[config.mk]
export PLATFORM = asap7
export DESIGN_NAME = bcd_freq_counter
export DESIGN_NICKNAME = d
export VERILOG_FILES = /design/src/rtl/bcd_freq_counter.sv
export SDC_FILE = /design/constraint.sdc
export NUM_CORES = 1
export LEC_CHECK = 0
export BUFFER_PORTS_ARGS = -buffer_cell BUFx4_ASAP7_75t_R
export CORE_MARGIN = 1
export CORE_UTILIZATION = 55
export CORNER = TC
export CTS_CLUSTER_DIAMETER = 10
export DETAILED_ROUTE_END_ITERATION = 10
export PLACE_DENSITY = 0.78
export SYNTH_ARGS = -nofsm -noshare
export SYNTH_HDL_FRONTEND = slang
export SYNTH_SLANG_ARGS = --single-unit
[constraint.sdc]
# times in ps, capacitances in fF
create_clock -name clk -period 315 [get_ports clk]
set_input_delay 15.75 -clock clk [delete_from_list [all_inputs] [get_ports clk]]
set_output_delay 15.75 -clock clk [all_outputs]
set_load 5 [all_outputs]
[src/rtl/bcd_freq_counter.sv]
// Gated frequency counter: counts sig_in rising edges over GATE_CYCLES clk cycles as 4-digit BCD; FREQ_OVERFLOW_EN adds saturation and an overflow flag.
// Latency: edge sampled on clk N is counted on N+2; BCDfreq/valid update one cycle after LATCH, period GATE_CYCLES+1.
// Backpressure: none; en starts/continues gates and aborts a gate in progress when dropped.
module bcd_freq_counter #(
  parameter int GATE_CYCLES = 100000000
) (
  input  logic        clk,
  input  logic        reset,
  input  logic        en,
  input  logic        sig_in,
  output logic [15:0] BCDfreq,
  output logic        valid
`ifdef FREQ_OVERFLOW_EN
  ,
  output logic        overflow
`endif
);

  localparam int GW = $clog2(GATE_CYCLES);
  localparam logic [GW-1:0] GATE_LAST = GW'(GATE_CYCLES - 1);

`ifdef FREQ_OVERFLOW_EN
  localparam bit SATURATE = 1'b1;
`else
  localparam bit SATURATE = 1'b0;
`endif

  typedef enum logic [1:0] {IDLE, COUNT, LATCH} state_t;

  state_t          state, state_nxt;
  logic            sync1, sync2, sync2_prev;
  logic            edge_det;
  logic            gate_last;
  logic            counting;
  logic [GW-1:0]   gate_cnt;
  logic [15:0]     bcd_cnt;

  // Decade-carry increment; a digit at 9 rolls to 0 and carries upward.
  function automatic logic [15:0] bcd_inc(input logic [15:0] v);
    logic [15:0] r;
    logic        carry;
    r     = v;
    carry = 1'b1;
    for (int i = 0; i < 4; i++) begin
      if (carry) begin
        if (r[4*i +: 4] >= 4'd9) begin
          r[4*i +: 4] = 4'd0;
        end else begin
          r[4*i +: 4] = r[4*i +: 4] + 4'd1;
          carry       = 1'b0;
        end
      end
    end
    return r;
  endfunction

  assign edge_det  = sync2 & ~sync2_prev;
  assign gate_last = (gate_cnt == GATE_LAST);
  // Counting continues through the final gate cycle but not into an abort.
  assign counting  = (state == COUNT) && (state_nxt != IDLE);

  always_ff @(posedge clk or negedge reset) begin
    if (!reset) begin
      sync1      <= 1'b0;
      sync2      <= 1'b0;
      sync2_prev <= 1'b0;
    end else begin
      sync1      <= sig_in;
      sync2      <= sync1;
      sync2_prev <= sync2;
    end
  end

  always_ff @(posedge clk or negedge reset) begin
    if (!reset) state <= IDLE;
    else        state <= state_nxt;
  end

  always_comb begin
    state_nxt = state;
    case (state)
      IDLE:    if (en) state_nxt = COUNT;
      COUNT: begin
        if (!en)            state_nxt = IDLE;
        else if (gate_last) state_nxt = LATCH;
      end
      LATCH:   state_nxt = en ? COUNT : IDLE;
      default: state_nxt = IDLE;
    endcase
  end

  always_ff @(posedge clk or negedge reset) begin
    if (!reset) begin
      gate_cnt <= '0;
      bcd_cnt  <= '0;
      BCDfreq  <= '0;
      valid    <= 1'b0;
    end else begin
      valid <= (state == LATCH);
      if (state == LATCH) BCDfreq <= bcd_cnt;

      if ((state == COUNT) && (state_nxt == COUNT)) gate_cnt <= gate_cnt + 1'b1;
      else                                          gate_cnt <= '0;

      if (counting) begin
        if (edge_det && !(SATURATE && (bcd_cnt == 16'h9999))) bcd_cnt <= bcd_inc(bcd_cnt);
      end else begin
        bcd_cnt <= '0;
      end
    end
  end

`ifdef FREQ_OVERFLOW_EN
  logic ovf_flag;

  // Sticky for the current gate; published together with BCDfreq.
  always_ff @(posedge clk or negedge reset) begin
    if (!reset) begin
      ovf_flag <= 1'b0;
      overflow <= 1'b0;
    end else begin
      if (state == LATCH) overflow <= ovf_flag;
      if (counting) begin
        if (edge_det && (bcd_cnt == 16'h9999)) ovf_flag <= 1'b1;
      end else begin
        ovf_flag <= 1'b0;
      end
    end
  end
`endif

endmodule

Word level (Yosys, flattened, before mapping)
Index checks and enable logic that the tools add are counted.
- input bits: 4
- flip-flop bits (word level): 65
- word-level logic and storage cells: 63
- $lt $le $gt $ge: 4
- reduce and logical (&&, ||, !) cells: 7
- multiplexer cells: 26
- equality and inequality tests: 8
- $add $sub $neg: 5
- bitwise gates (word level): 2
- operators with widths (operator ; number):
    2-to-1 mux 16 bit ; 2
    2-to-1 mux 4 bit ; 7
    adder 27 x 1 -> 27 bit, second input constant ; 1
    equality test 27 bit, second input constant ; 1
    2-to-1 mux 27 bit ; 1
    adder 4 x 1 -> 4 bit, second input constant ; 4
    >= comparator 4 bit, second input constant ; 4
    2-to-1 mux 1 bit ; 12
    2-to-1 mux 2 bit ; 3
    != test 2 x 1 -> 1 bit, second input constant ; 3
    one-hot mux 2 bit (3 select lines) ; 1
    AND reduction 2 bit ; 3
    equality test 2 x 1 -> 1 bit, second input constant ; 2
    equality test 2 bit, second input constant ; 1
    logical AND 1 bit ; 2
    zero test 2 bit ; 1
    != test 2 bit, second input constant ; 1
    nonzero test 2 bit ; 1
    AND 1 bit ; 1
    NOT 1 bit ; 1

Logic depth before layout (Yosys ltp)
Gate-level depths: netlist of run 1.
- depth after elaboration: 16
- depth in mapped cells: 6
- depth with buffers taken out: 5

Least setup slack after synthesis of run 1
OpenSTA, ideal clock, no wires.
- kind: flip-flop to flip-flop
- start: reg gate_cnt[1]
- end: reg gate_cnt[21]
- required time: 296.5 ps
- cell stages (with the launch flop): 7
- path slack: -7.1 ps
- arrival time: 303.5 ps
- buffers on the path: 1
- cells stage by stage: DFFASRHQNx1 -> OR5x1 -> OR4x1 -> BUFx6f -> OR3x1 -> XOR2x2 -> AND2x4
- longest elaborated chain between the ends: 7
- elaborated cells on any way between the ends: 8
- classes of those cells: add/sub: 1; eq/ne: 2; mux: 4; reduce/logical: 1
- ends and longest elaborated chain (item ; line ; RTL):
    start, declared ; 35 ; logic [GW-1:0] gate_cnt;
    start signal, assigned ; 102 ; if ((state == COUNT) && (state_nxt == COUNT)) gate_cnt <= gate_cnt + 1'b1;
    equality test 27 bit ; 58 ; assign gate_last = (gate_cnt == GATE_LAST);
    2-to-1 mux 2 bit ; 85 ; else if (gate_last) state_nxt = LATCH;
    2-to-1 mux 2 bit ; 84 ; if (!en) state_nxt = IDLE;
    one-hot mux 2 bit (3 select lines) ; 81 ; case (state)
    equality test 2 x 1 -> 1 bit ; 102 ;
    logical AND 1 bit ; 102 ;
    2-to-1 mux 27 bit * ; 102 ;
Mark *: on every way between the ends. The rest lies on a longest branch, timed or not.
A chain may end at the register's enable or synchronous reset.

Worst setup path in the final report of run 1
- start: reg gate_cnt[7]
- end: reg gate_cnt[21]
Same word-level chain as after synthesis.

==> results.json, run 1 <==
{
  "port_buffers": 20,
  "r2r-end": "gate_cnt[21]$_DFF_PN0_",
  "fin_crit_ps": 303,
  "synth_cell_type_count": 27,
  "initial_core_util_pct": 57.0,
  "worst_pin_slew_ps": 243,
  "fmax_mhz": 3290,
  "finalCritPeriodShare_pct": 96.3,
  "hold_end": "state[0]$_DFF_PN0_",
  "grt_pass1_vias": 2899,
  "die_w_um": 11.2,
  "rsz0062_at_grt": "no",
  "grt_max_degree": 58,
  "synth_cells": 307,
  "grt_use_total_pct": 7.65,
  "holdPathStages": 4,
  "num_vias": 3189,
  "setup_viol": 0,
  "r2r-start": "gate_cnt[7]$_DFF_PN0_",
  "dieArea_sq_um": 125,
  "dp_cells": 471,
  "ys_ff_latch": 65,
  "cellPowerDensity_nw_per_um2": 5970,
  "vdd_drop_max_v": 0.00181,
  "slew_headroom_pct": 24.1,
  "endpoint_kind": "flop",
  "syn_area_sq_um": 46.4,
  "die_h_um": 11.2,
  "h-tree-depth": 3,
  "vias_per_cell": 6.40,
  "grt-ovfl-total": 0,
  "diodes": 0,
  "drt_wl_total_um": 748,
  "reg2regPathDepth": 5,
  "worst_clock_skew_ps": 6.40,
  "drc": 0,
  "crit_type": "reg2reg",
  "required_ps": 362,
  "yosys-top-cells-area": "DFFASRHQNx1, OA21x2, OR3x1",
  "cts.sinks": 65,
  "yosysTopAreaCell": "DFFASRHQNx1",
  "grt_pass1_wl_um": 1260,
  "drv_cap": 0,
  "status": "finished clean",
  "cp.arrival_ps": 351,
  "finalInstanceArea_sq_um": 57.0,
  "clk-insertion-delay-late_ps": 64,
  "tritoncts": "built",
  "holdWs_ps": 9.45,
  "ios": 21,
  "cts_buffer_depth": 2,
  "drt-initial-drc-count": 77,
  "path_clk_slew_ps": 33,
  "hold_viol_final": 0,
  "maxSlewViolCount": 0,
  "path_max_fanout": 10,
  "cp_slowest_stage_delay_ps": 68,
  "cp_slowest_cell": "DFFASRHQNx1",
  "ys_seq_area_share_pct": 53.2,
  "fin_nets": 431,
  "drive_gt1_share_pct": 32.2,
  "post_drt_wl_per_cell_um": 1.50,
  "seq_area_sq_um": 24.6,
  "coreArea_sq_um": 81.3,
  "hold_path.class": "in2reg",
  "p_leak_nw": 44.6,
  "ys.warnings.count": 1,
  "fillers": 424,
  "dp_hpwl_um": 526,
  "reg2reg_slack_ps": 12,
  "cts_buffers": 9,
  "avgSynthCellArea_sq_um": 0.151,
  "cts_setup_buffers": 0,
  "gp_congestion": 0.545,
  "multi_input_area_sq_um": 19.3,
  "row_count": 33,
  "cts-root-buf": "BUFx2",
  "finalNonFillerCells": 498,
  "start_kind": "flop",
  "drtPass1Iterations": 4,
  "fin_tns_setup_ps": 0,
  "crit_chain": "OR5x1 > OR4x2 > OR3x1 > XOR2x2 > AND2x4",
  "dpl-instance-area_sq_um": 54.5,
  "syn2layout_area_growth_pct": 23.0,
  "ant_nets": 0,
  "synth_top_area_share_pct": 53.2,
  "min-delay-start": "en",
  "finalPower_w": 0.000341
}
[kinds of logic after synthesis]
logic type / count (synthesis) / synth area share (%)
AND/OR/NAND/NOR: 127 / 25.2
flip-flops: 65 / 53.2
AO/OA/AOI/OAI: 57 / 13.1
buffers and inverters: 48 / 5.32
XOR/XNOR: 9 / 3.11
other: 1 / 0.0944
[per-stage QoR]
| stage | util [%] | worst slack (ps) |
|---|---|---|
| CTS | 69.9 | 7.34 |
| detailed placement | 67.0 | 13.1 |
| finish | 70.1 | 11.5 |
| global placement | 67.0 | 15.0 |
| global route | 70.1 | 3.90 |
| floorplan | - | -5.32 |
[critical path: cells and delay by family (launching register included)]
kind | cells | cell delay (ps)
xor gates and xnor gates | 1 | 39
DFF | 1 | 68
and+or+nand+nor | 4 | 179
[flip-flops by register name (all words and copies together), names as in the netlist]
signal and flops:
bcd_cnt 16, sync2 1, valid 1, sync2_prev 1
state 2, sync1 1, BCDfreq 16, gate_cnt 27
[cell usage in the layout, fill, tap and decap left out, drive strengths merged, types with 9 or more instances in the layout]
cell type  instances
BUF               68
DFFASRHQN         65
TIEHI             65
INV               41
AND3              27
OR3               26
OA21              23
NAND2             17
AND2              14
AO21              12
AND4               9
OR2                9
OAI21              9
NOR2               9
OR4                9
[cell type report]
type / count / share of cell area, %
Sequential cell: 65 / 43.2
Multi-Input combinational cell: 193 / 33.8
Timing Repair Buffer: 55 / 8.77
Tie cell: 65 / 4.99
Tap cell: 66 / 3.38
Inverter: 38 / 2.92
Clock buffer: 13 / 2.48
Clock inverter: 3 / 0.409
[routing by layer]
layer / vias to the layer above / wire length, um / global-route usage [%]
M6: 0 / 0 / 0
M2: 1781 / 283 / 17.3
M7: - / 0 / 0
M1: 1229 / - / -
M3: 159 / 384 / 15.7
M4: 20 / 65 / 2.69
M5: 0 / 14 / 1.69
[what timing repair did]
action	CTS	global route
hold endpoints to repair	67	1
gates resized for setup	0	2
hold buffers	10	1
endpoints found under the setup margin	0	10
[synthesized netlist by cell type, drive strengths merged]
| library cell | count |
|---|---|
| OR3 | 26 |
| AO31 | 1 |
| INV | 38 |
| OA211 | 8 |
| XOR2 | 7 |
| AO22 | 1 |
| AO32 | 1 |
| NOR2 | 9 |
| OA21 | 23 |
| OR5 | 4 |
| AND2 | 14 |
| AND4 | 9 |
| DFFASRHQN | 65 |
| AO21 | 12 |
| OR4 | 9 |
| NAND2 | 17 |
| AND5 | 3 |
| OAI21 | 9 |
| BUF | 10 |
| AOI21 | 2 |
| OR2 | 9 |
| TIEHI | 1 |
| XNOR2 | 2 |
| AND3 | 27 |
[power by group]
group | internal (W) | switching [W] | leakage [nW]
Combinational | 0.0000107 | 0.0000214 | 33.3
Clock | 0.0000801 | 0.0000871 | 1.96
Sequential | 0.000139 | 0.00000259 | 9.33
[worst max path at each step]
stage / endpoint / cells past startpoint / slack, ps / start
final: gate_cnt[21]$_DFF_PN0_ / 5 / 12 / gate_cnt[7]$_DFF_PN0_
after global routing: gate_cnt[18]$_DFF_PN0_ / 5 / 4 / gate_cnt[4]$_DFF_PN0_
after CTS: gate_cnt[21]$_DFF_PN0_ / 5 / 7 / gate_cnt[7]$_DFF_PN0_
after detailed placement: gate_cnt[13]$_DFF_PN0_ / 7 / 13 / gate_cnt[1]$_DFF_PN0_
after global placement: gate_cnt[21]$_DFF_PN0_ / 5 / 15 / gate_cnt[7]$_DFF_PN0_
after floorplan: gate_cnt[21]$_DFF_PN0_ / 6 / -5 / gate_cnt[1]$_DFF_PN0_
Power figures use the tool's default switching activity.
==> run 2: changes to the inputs <==
--- a/config.mk
+++ b/config.mk
@@ -11,7 +11,8 @@
 export CORNER = TC
 export CTS_CLUSTER_DIAMETER = 10
 export DETAILED_ROUTE_END_ITERATION = 10
-export PLACE_DENSITY = 0.78
+export PLACE_DENSITY = 0.84
+export RECOVER_POWER = 50
 export SYNTH_ARGS = -nofsm -noshare
 export SYNTH_HDL_FRONTEND = slang
 export SYNTH_SLANG_ARGS = --single-unit
==> run 2 against run 1 <==
Against the previous run: wire length decreased by 1.1%; global-route usage increased by 0.20 points; non-clock buffer count decreased by 4; clock skew decreased by 0.99 ps; die area unchanged; worst setup slack got worse by 0.23 ps; power decreased by 8.6%; largest cell class unchanged.
==> results.json, run 2 (synthesis gave the netlist of run 1 again) <==
{
  "grt_use_total_pct": 7.85,
  "syn2layout_area_growth_pct": 21.5,
  "grt-ovfl-total": 0,
  "die_w_um": 11.2,
  "fmax_mhz": 3290,
  "cp_slowest_cell": "DFFASRHQNx1",
  "slew_headroom_pct": 48.3,
  "grt_pass1_vias": 2914,
  "endpoint_kind": "flop",
  "cellPowerDensity_nw_per_um2": 5530,
  "dp_hpwl_um": 533,
  "worst-path-buf-inv": 0,
  "status": "finished clean",
  "cts-root-buf": "BUFx2",
  "worst_clock_skew_ps": 5.41,
  "vias_per_cell": 6.36,
  "diodes": 0,
  "grt_pass1_wl_um": 1280,
  "dpl-instance-area_sq_um": 54.4,
  "p_leak_nw": 43.5,
  "port_buffers": 20,
  "m2_usage_pct": 18.4,
  "clk-insertion-delay-late_ps": 61,
  "post_drt_wl_per_cell_um": 1.50,
  "crit_type": "reg2reg",
  "fin_crit_ps": 304,
  "drv_cap": 0,
  "cts_buffer_depth": 2,
  "finalPower_w": 0.000311,
  "finalInstanceArea_sq_um": 56.3,
  "gp_congestion": 0.562,
  "m3_usage_pct": 15.9,
  "largest_reg_flops": 27,
  "path_clk_slew_ps": 31,
  "row_count": 33,
  "drive_gt1_share_pct": 31.3,
  "cts_buffers": 9,
  "h-tree-depth": 3,
  "ios": 21,
  "initial_core_util_pct": 57.0,
  "tritoncts": "built",
  "required_ps": 359,
  "worst_pin_slew_ps": 165,
  "die_h_um": 11.2,
  "num_vias": 3140,
  "ant_nets": 0,
  "grt_use_m4_pct": 1.82,
  "rsz0062_at_grt": "no",
  "setup_viol": 0,
  "cts_setup_buffers": 0,
  "cp_slowest_stage_delay_ps": 65,
  "fin_nets": 427,
  "cp.arrival_ps": 348,
  "drt_wl_total_um": 740,
  "hold_path.class": "in2reg",
  "layout_common_cells": "DFFASRHQNx1, TIEHIx1, INVx1, OR3x1, AND3x1",
  "grt_max_degree": 38,
  "drt-initial-drc-count": 99,
  "cp_top_family": "simple AND/OR/NAND/NOR gates",
  "drtPass1Iterations": 3,
  "crit_chain": "OR5x1 > OR4x2 > OR3x1 > XOR2x2 > AND2x4",
  "top_regs": "gate_cnt (27), BCDfreq (16), bcd_cnt (16)",
  "busiest_layer": "M2",
  "maxSlewViolCount": 0,
  "dieArea_sq_um": 125,
  "hold_viol_final": 0,
  "cts.sinks": 65,
  "start_kind": "flop",
  "path_max_fanout": 10,
  "regMostFlops": "gate_cnt",
  "finalCritPeriodShare_pct": 96.4,
  "vdd_drop_max_v": 0.00180,
  "drc": 0,
  "coreArea_sq_um": 81.3
}
run 2: worst min-delay path: stages:
cell,delay (ps)
BUFx2,15
BUFx2,17
BUFx4,24
BUFx2,18
run 2: metrics by stage:
step / hold WS (ps) / setup slack [ps] / setup TNS, ps / util [%] / std cells
5_1_grt: 4.06 / 1.79 / 0 / 69.2 / 494
2_1_floorplan: -5.41 / -5.32 / -5.32 / - / 371
3_3_place_gp: 28.3 / 17.7 / 0 / 66.8 / 469
4_1_cts: 6.78 / 5.21 / 0 / 69.2 / 494
6_report: 8.47 / 11.3 / 0 / 69.2 / 494
3_5_place_dp: 28.4 / 14.7 / 0 / 66.8 / 469
run 2: worst paths after layout:
check / slack [ps] / end / cells past startpoint / from
max: 11 / gate_cnt[21]$_DFF_PN0_ / 5 / gate_cnt[7]$_DFF_PN0_
min: 8 / sync1$_DFF_PN0_ / 4 / sig_in
max reg2reg: 11 / gate_cnt[21]$_DFF_PN0_ / 5 / gate_cnt[7]$_DFF_PN0_
min reg2reg: 45 / sync2$_DFF_PN0_ / 1 / sync1$_DFF_PN0_
max in group asynchronous: 162 / bcd_cnt[2]$_DFFE_PN0P_ / 5 / reset
min in group asynchronous: 27 / gate_cnt[22]$_DFF_PN0_ / 4 / reset
run 2: timing repair:
action / CTS / global route
endpoints found under the hold margin: 67 / 0
gates resized for setup: 0 / 1
hold buffers: 9 / 0
setup endpoints to repair: 0 / 2
run 2: layout make-up:
| cell class | count | area (sq um) |
|---|---|---|
| Fill cell | 388 | 25.0 |
| Sequential cell | 65 | 24.6 |
| Multi-Input combinational cell | 193 | 19.2 |
| Timing Repair Buffer | 51 | 4.71 |
| Tie cell | 65 | 2.84 |
| Tap cell | 66 | 1.92 |
| Inverter | 38 | 1.66 |
| Clock buffer | 14 | 1.15 |
| Clock inverter | 2 | 0.146 |
run 2: per-layer routing:
| metal | up-vias | routed length (um) |
|---|---|---|
| M1 | 1221 | - |
| M2 | 1762 | 288 |
| M3 | 136 | 378 |
| M4 | 21 | 54 |
| M5 | 0 | 19 |
| M6 | 0 | 0 |
| M7 | - | 0 |
run 2: where the power goes:
part,internal (W),total [W],leakage (nW),switching [W]
clock network,0.0000566,0.000139,1.35,0.0000820
logic,0.0000102,0.0000314,32.8,0.0000212
registers,0.000139,0.000141,9.33,0.00000264
==> run 3: changes to the inputs <==
--- a/config.mk
+++ b/config.mk
@@ -7,11 +7,11 @@
 export LEC_CHECK = 0
 export BUFFER_PORTS_ARGS = -buffer_cell BUFx4_ASAP7_75t_R
 export CORE_MARGIN = 1
-export CORE_UTILIZATION = 55
+export CORE_UTILIZATION = 45
 export CORNER = TC
 export CTS_CLUSTER_DIAMETER = 10
 export DETAILED_ROUTE_END_ITERATION = 10
-export PLACE_DENSITY = 0.84
+export PLACE_DENSITY = 0.72
 export RECOVER_POWER = 50
 export SYNTH_ARGS = -nofsm -noshare
 export SYNTH_HDL_FRONTEND = slang
==> run 3 against run 2 <==
Against the previous run: power up 2.2%; global-route usage down 1.3 points; maximum frequency up 0.37%; worst setup slack better by 1.1 ps; via count about the same; flip-flop and latch count unchanged; die area up 18%; core utilization down 13 points; first-iteration DRC count down 33%; critical endpoint unchanged.
==> results.json, run 3 (synthesis gave the netlist of run 1 again) <==
{
  "post_drt_wl_per_cell_um": 1.51,
  "drc": 0,
  "cp.arrival_ps": 347,
  "required_ps": 359,
  "clk-insertion-delay-late_ps": 62,
  "dieArea_sq_um": 148,
  "syn2layout_area_growth_pct": 22.4,
  "diodes": 0,
  "ant_nets": 0,
  "largest_reg_flops": 27,
  "maxSlewViolCount": 0,
  "slew_headroom_pct": 52.9,
  "path_max_fanout": 10,
  "cts_buffer_depth": 2,
  "top_regs": "gate_cnt (27), BCDfreq (16), bcd_cnt (16)",
  "grt_pass1_vias": 3003,
  "coreArea_sq_um": 101,
  "worst-path-buf-inv": 0,
  "grt_use_total_pct": 6.59,
  "cts-root-buf": "BUFx2",
  "rsz0062_at_grt": "no",
  "grt-ovfl-total": 0,
  "gp_congestion": 0.524,
  "route.m4.wl_um": 50,
  "grt_pass1_wl_um": 1300,
  "cp_slowest_stage_delay_ps": 66,
  "hold_path.class": "in2reg",
  "drv_cap": 0,
  "finalCritPeriodShare_pct": 96.1,
  "drive_gt1_share_pct": 31.6,
  "holdWs_ps": 9.77,
  "drt_wl_total_um": 763,
  "cp_top_family": "simple AND/OR/NAND/NOR gates",
  "fillers": 556,
  "fmax_mhz": 3300,
  "crit_chain": "OR5x1 > OR4x2 > OR3x1 > XOR2x2 > AND2x4",
  "path_clk_slew_ps": 32,
  "setup_viol": 0,
  "ios": 21,
  "dpl-instance-area_sq_um": 54.7,
  "fin_crit_ps": 303,
  "crit_type": "reg2reg",
  "fin_tns_setup_ps": 0,
  "initial_core_util_pct": 45.9,
  "cp_slowest_cell": "DFFASRHQNx1",
  "fin_nets": 429,
  "wl_m3_um": 391,
  "vdd_drop_max_v": 0.00230,
  "cts_buffers": 9,
  "p_leak_nw": 43.7,
  "status": "finished clean",
  "finalInstanceArea_sq_um": 56.7,
  "drt-initial-drc-count": 66,
  "cts.sinks": 65,
  "row_count": 37,
  "dp_hpwl_um": 537,
  "endpoint_kind": "flop",
  "finalPower_w": 0.000318,
  "start_kind": "flop",
  "vias_per_cell": 6.23,
  "tritoncts": "built",
  "grt_max_degree": 36,
  "worst_clock_skew_ps": 6.25,
  "fin_util_pct": 56.2,
  "drtPass1Iterations": 3,
  "die_w_um": 12.1,
  "port_buffers": 20,
  "m2Wirelength_um": 304,
  "hold_viol_final": 0,
  "regMostFlops": "gate_cnt",
  "layout_common_cells": "DFFASRHQNx1, TIEHIx1, INVx1, OR3x1, AND3x1",
  "num_vias": 3138,
  "die_h_um": 12.1,
  "h-tree-depth": 3,
  "cellPowerDensity_nw_per_um2": 5610,
  "worst_pin_slew_ps": 151
}
## run 3: layout make-up
class	count	area, sq um	area share (%)
multi-input cells	193	19.2	33.9
well taps	74	2.16	3.80
repair buffers	53	4.83	8.51
inverters	38	1.66	2.93
tie cells	65	2.84	5.01
clock buffers	14	1.22	2.16
flip-flops and latches	65	24.6	43.4
clock inverters	2	0.146	0.257
## run 3: metrics by stage
stage / worst slack [ps] / instances
2_1_floorplan: -5.32 / 371
3_3_place_gp: 16.1 / 479
3_5_place_dp: 14.4 / 479
4_1_cts: 5.39 / 504
5_1_grt: 5.91 / 504
6_report: 12.4 / 504
## run 3: metal layers
layer | GRT usage (%) | up-vias | part of all wire (%)
M2 | 14.8 | 1759 | 40
M4 | 1.69 | 18 | 6.6
M6 | 0 | 0 | 0
M5 | 2.03 | 0 | 2.1
M7 | 0 | - | 0
M1 | - | 1225 | -
M3 | 13.8 | 136 | 51
## run 3: worst register-to-register path, delay by kind of cell, from the launching register on
kind / cells / stage delay [ps]
xor gates and xnor gates: 1 / 39
DFF: 1 / 66
and+or+nand+nor: 4 / 181
## run 3: power breakdown
group	internal [W]	switching, W	leakage, nW
sequential	0.000139	0.00000263	9.33
clock	0.0000614	0.0000838	1.45
combinational	0.0000105	0.0000212	33.0
## run 3: path summary, 6_finish.rpt
path | from | cells after the start | slack [ps] | to
setup / recovery | gate_cnt[6]$_DFF_PN0_ | 5 | 12 | gate_cnt[21]$_DFF_PN0_
hold reg to reg | sync1$_DFF_PN0_ | 1 | 46 | sync2$_DFF_PN0_
max in group asynchronous | reset | 5 | 169 | sync1$_DFF_PN0_
hold / removal | en | 4 | 10 | state[0]$_DFF_PN0_
min in group asynchronous | reset | 4 | 19 | bcd_cnt[0]$_DFFE_PN0P_
setup reg to reg | gate_cnt[6]$_DFF_PN0_ | 5 | 12 | gate_cnt[21]$_DFF_PN0_
## run 3: what timing repair did
item	in CTS	in global routing
gates resized for setup	0	1
hold endpoints to repair	67	0
setup endpoints to repair	0	3
hold buffers	9	0
setup buffers	0	0
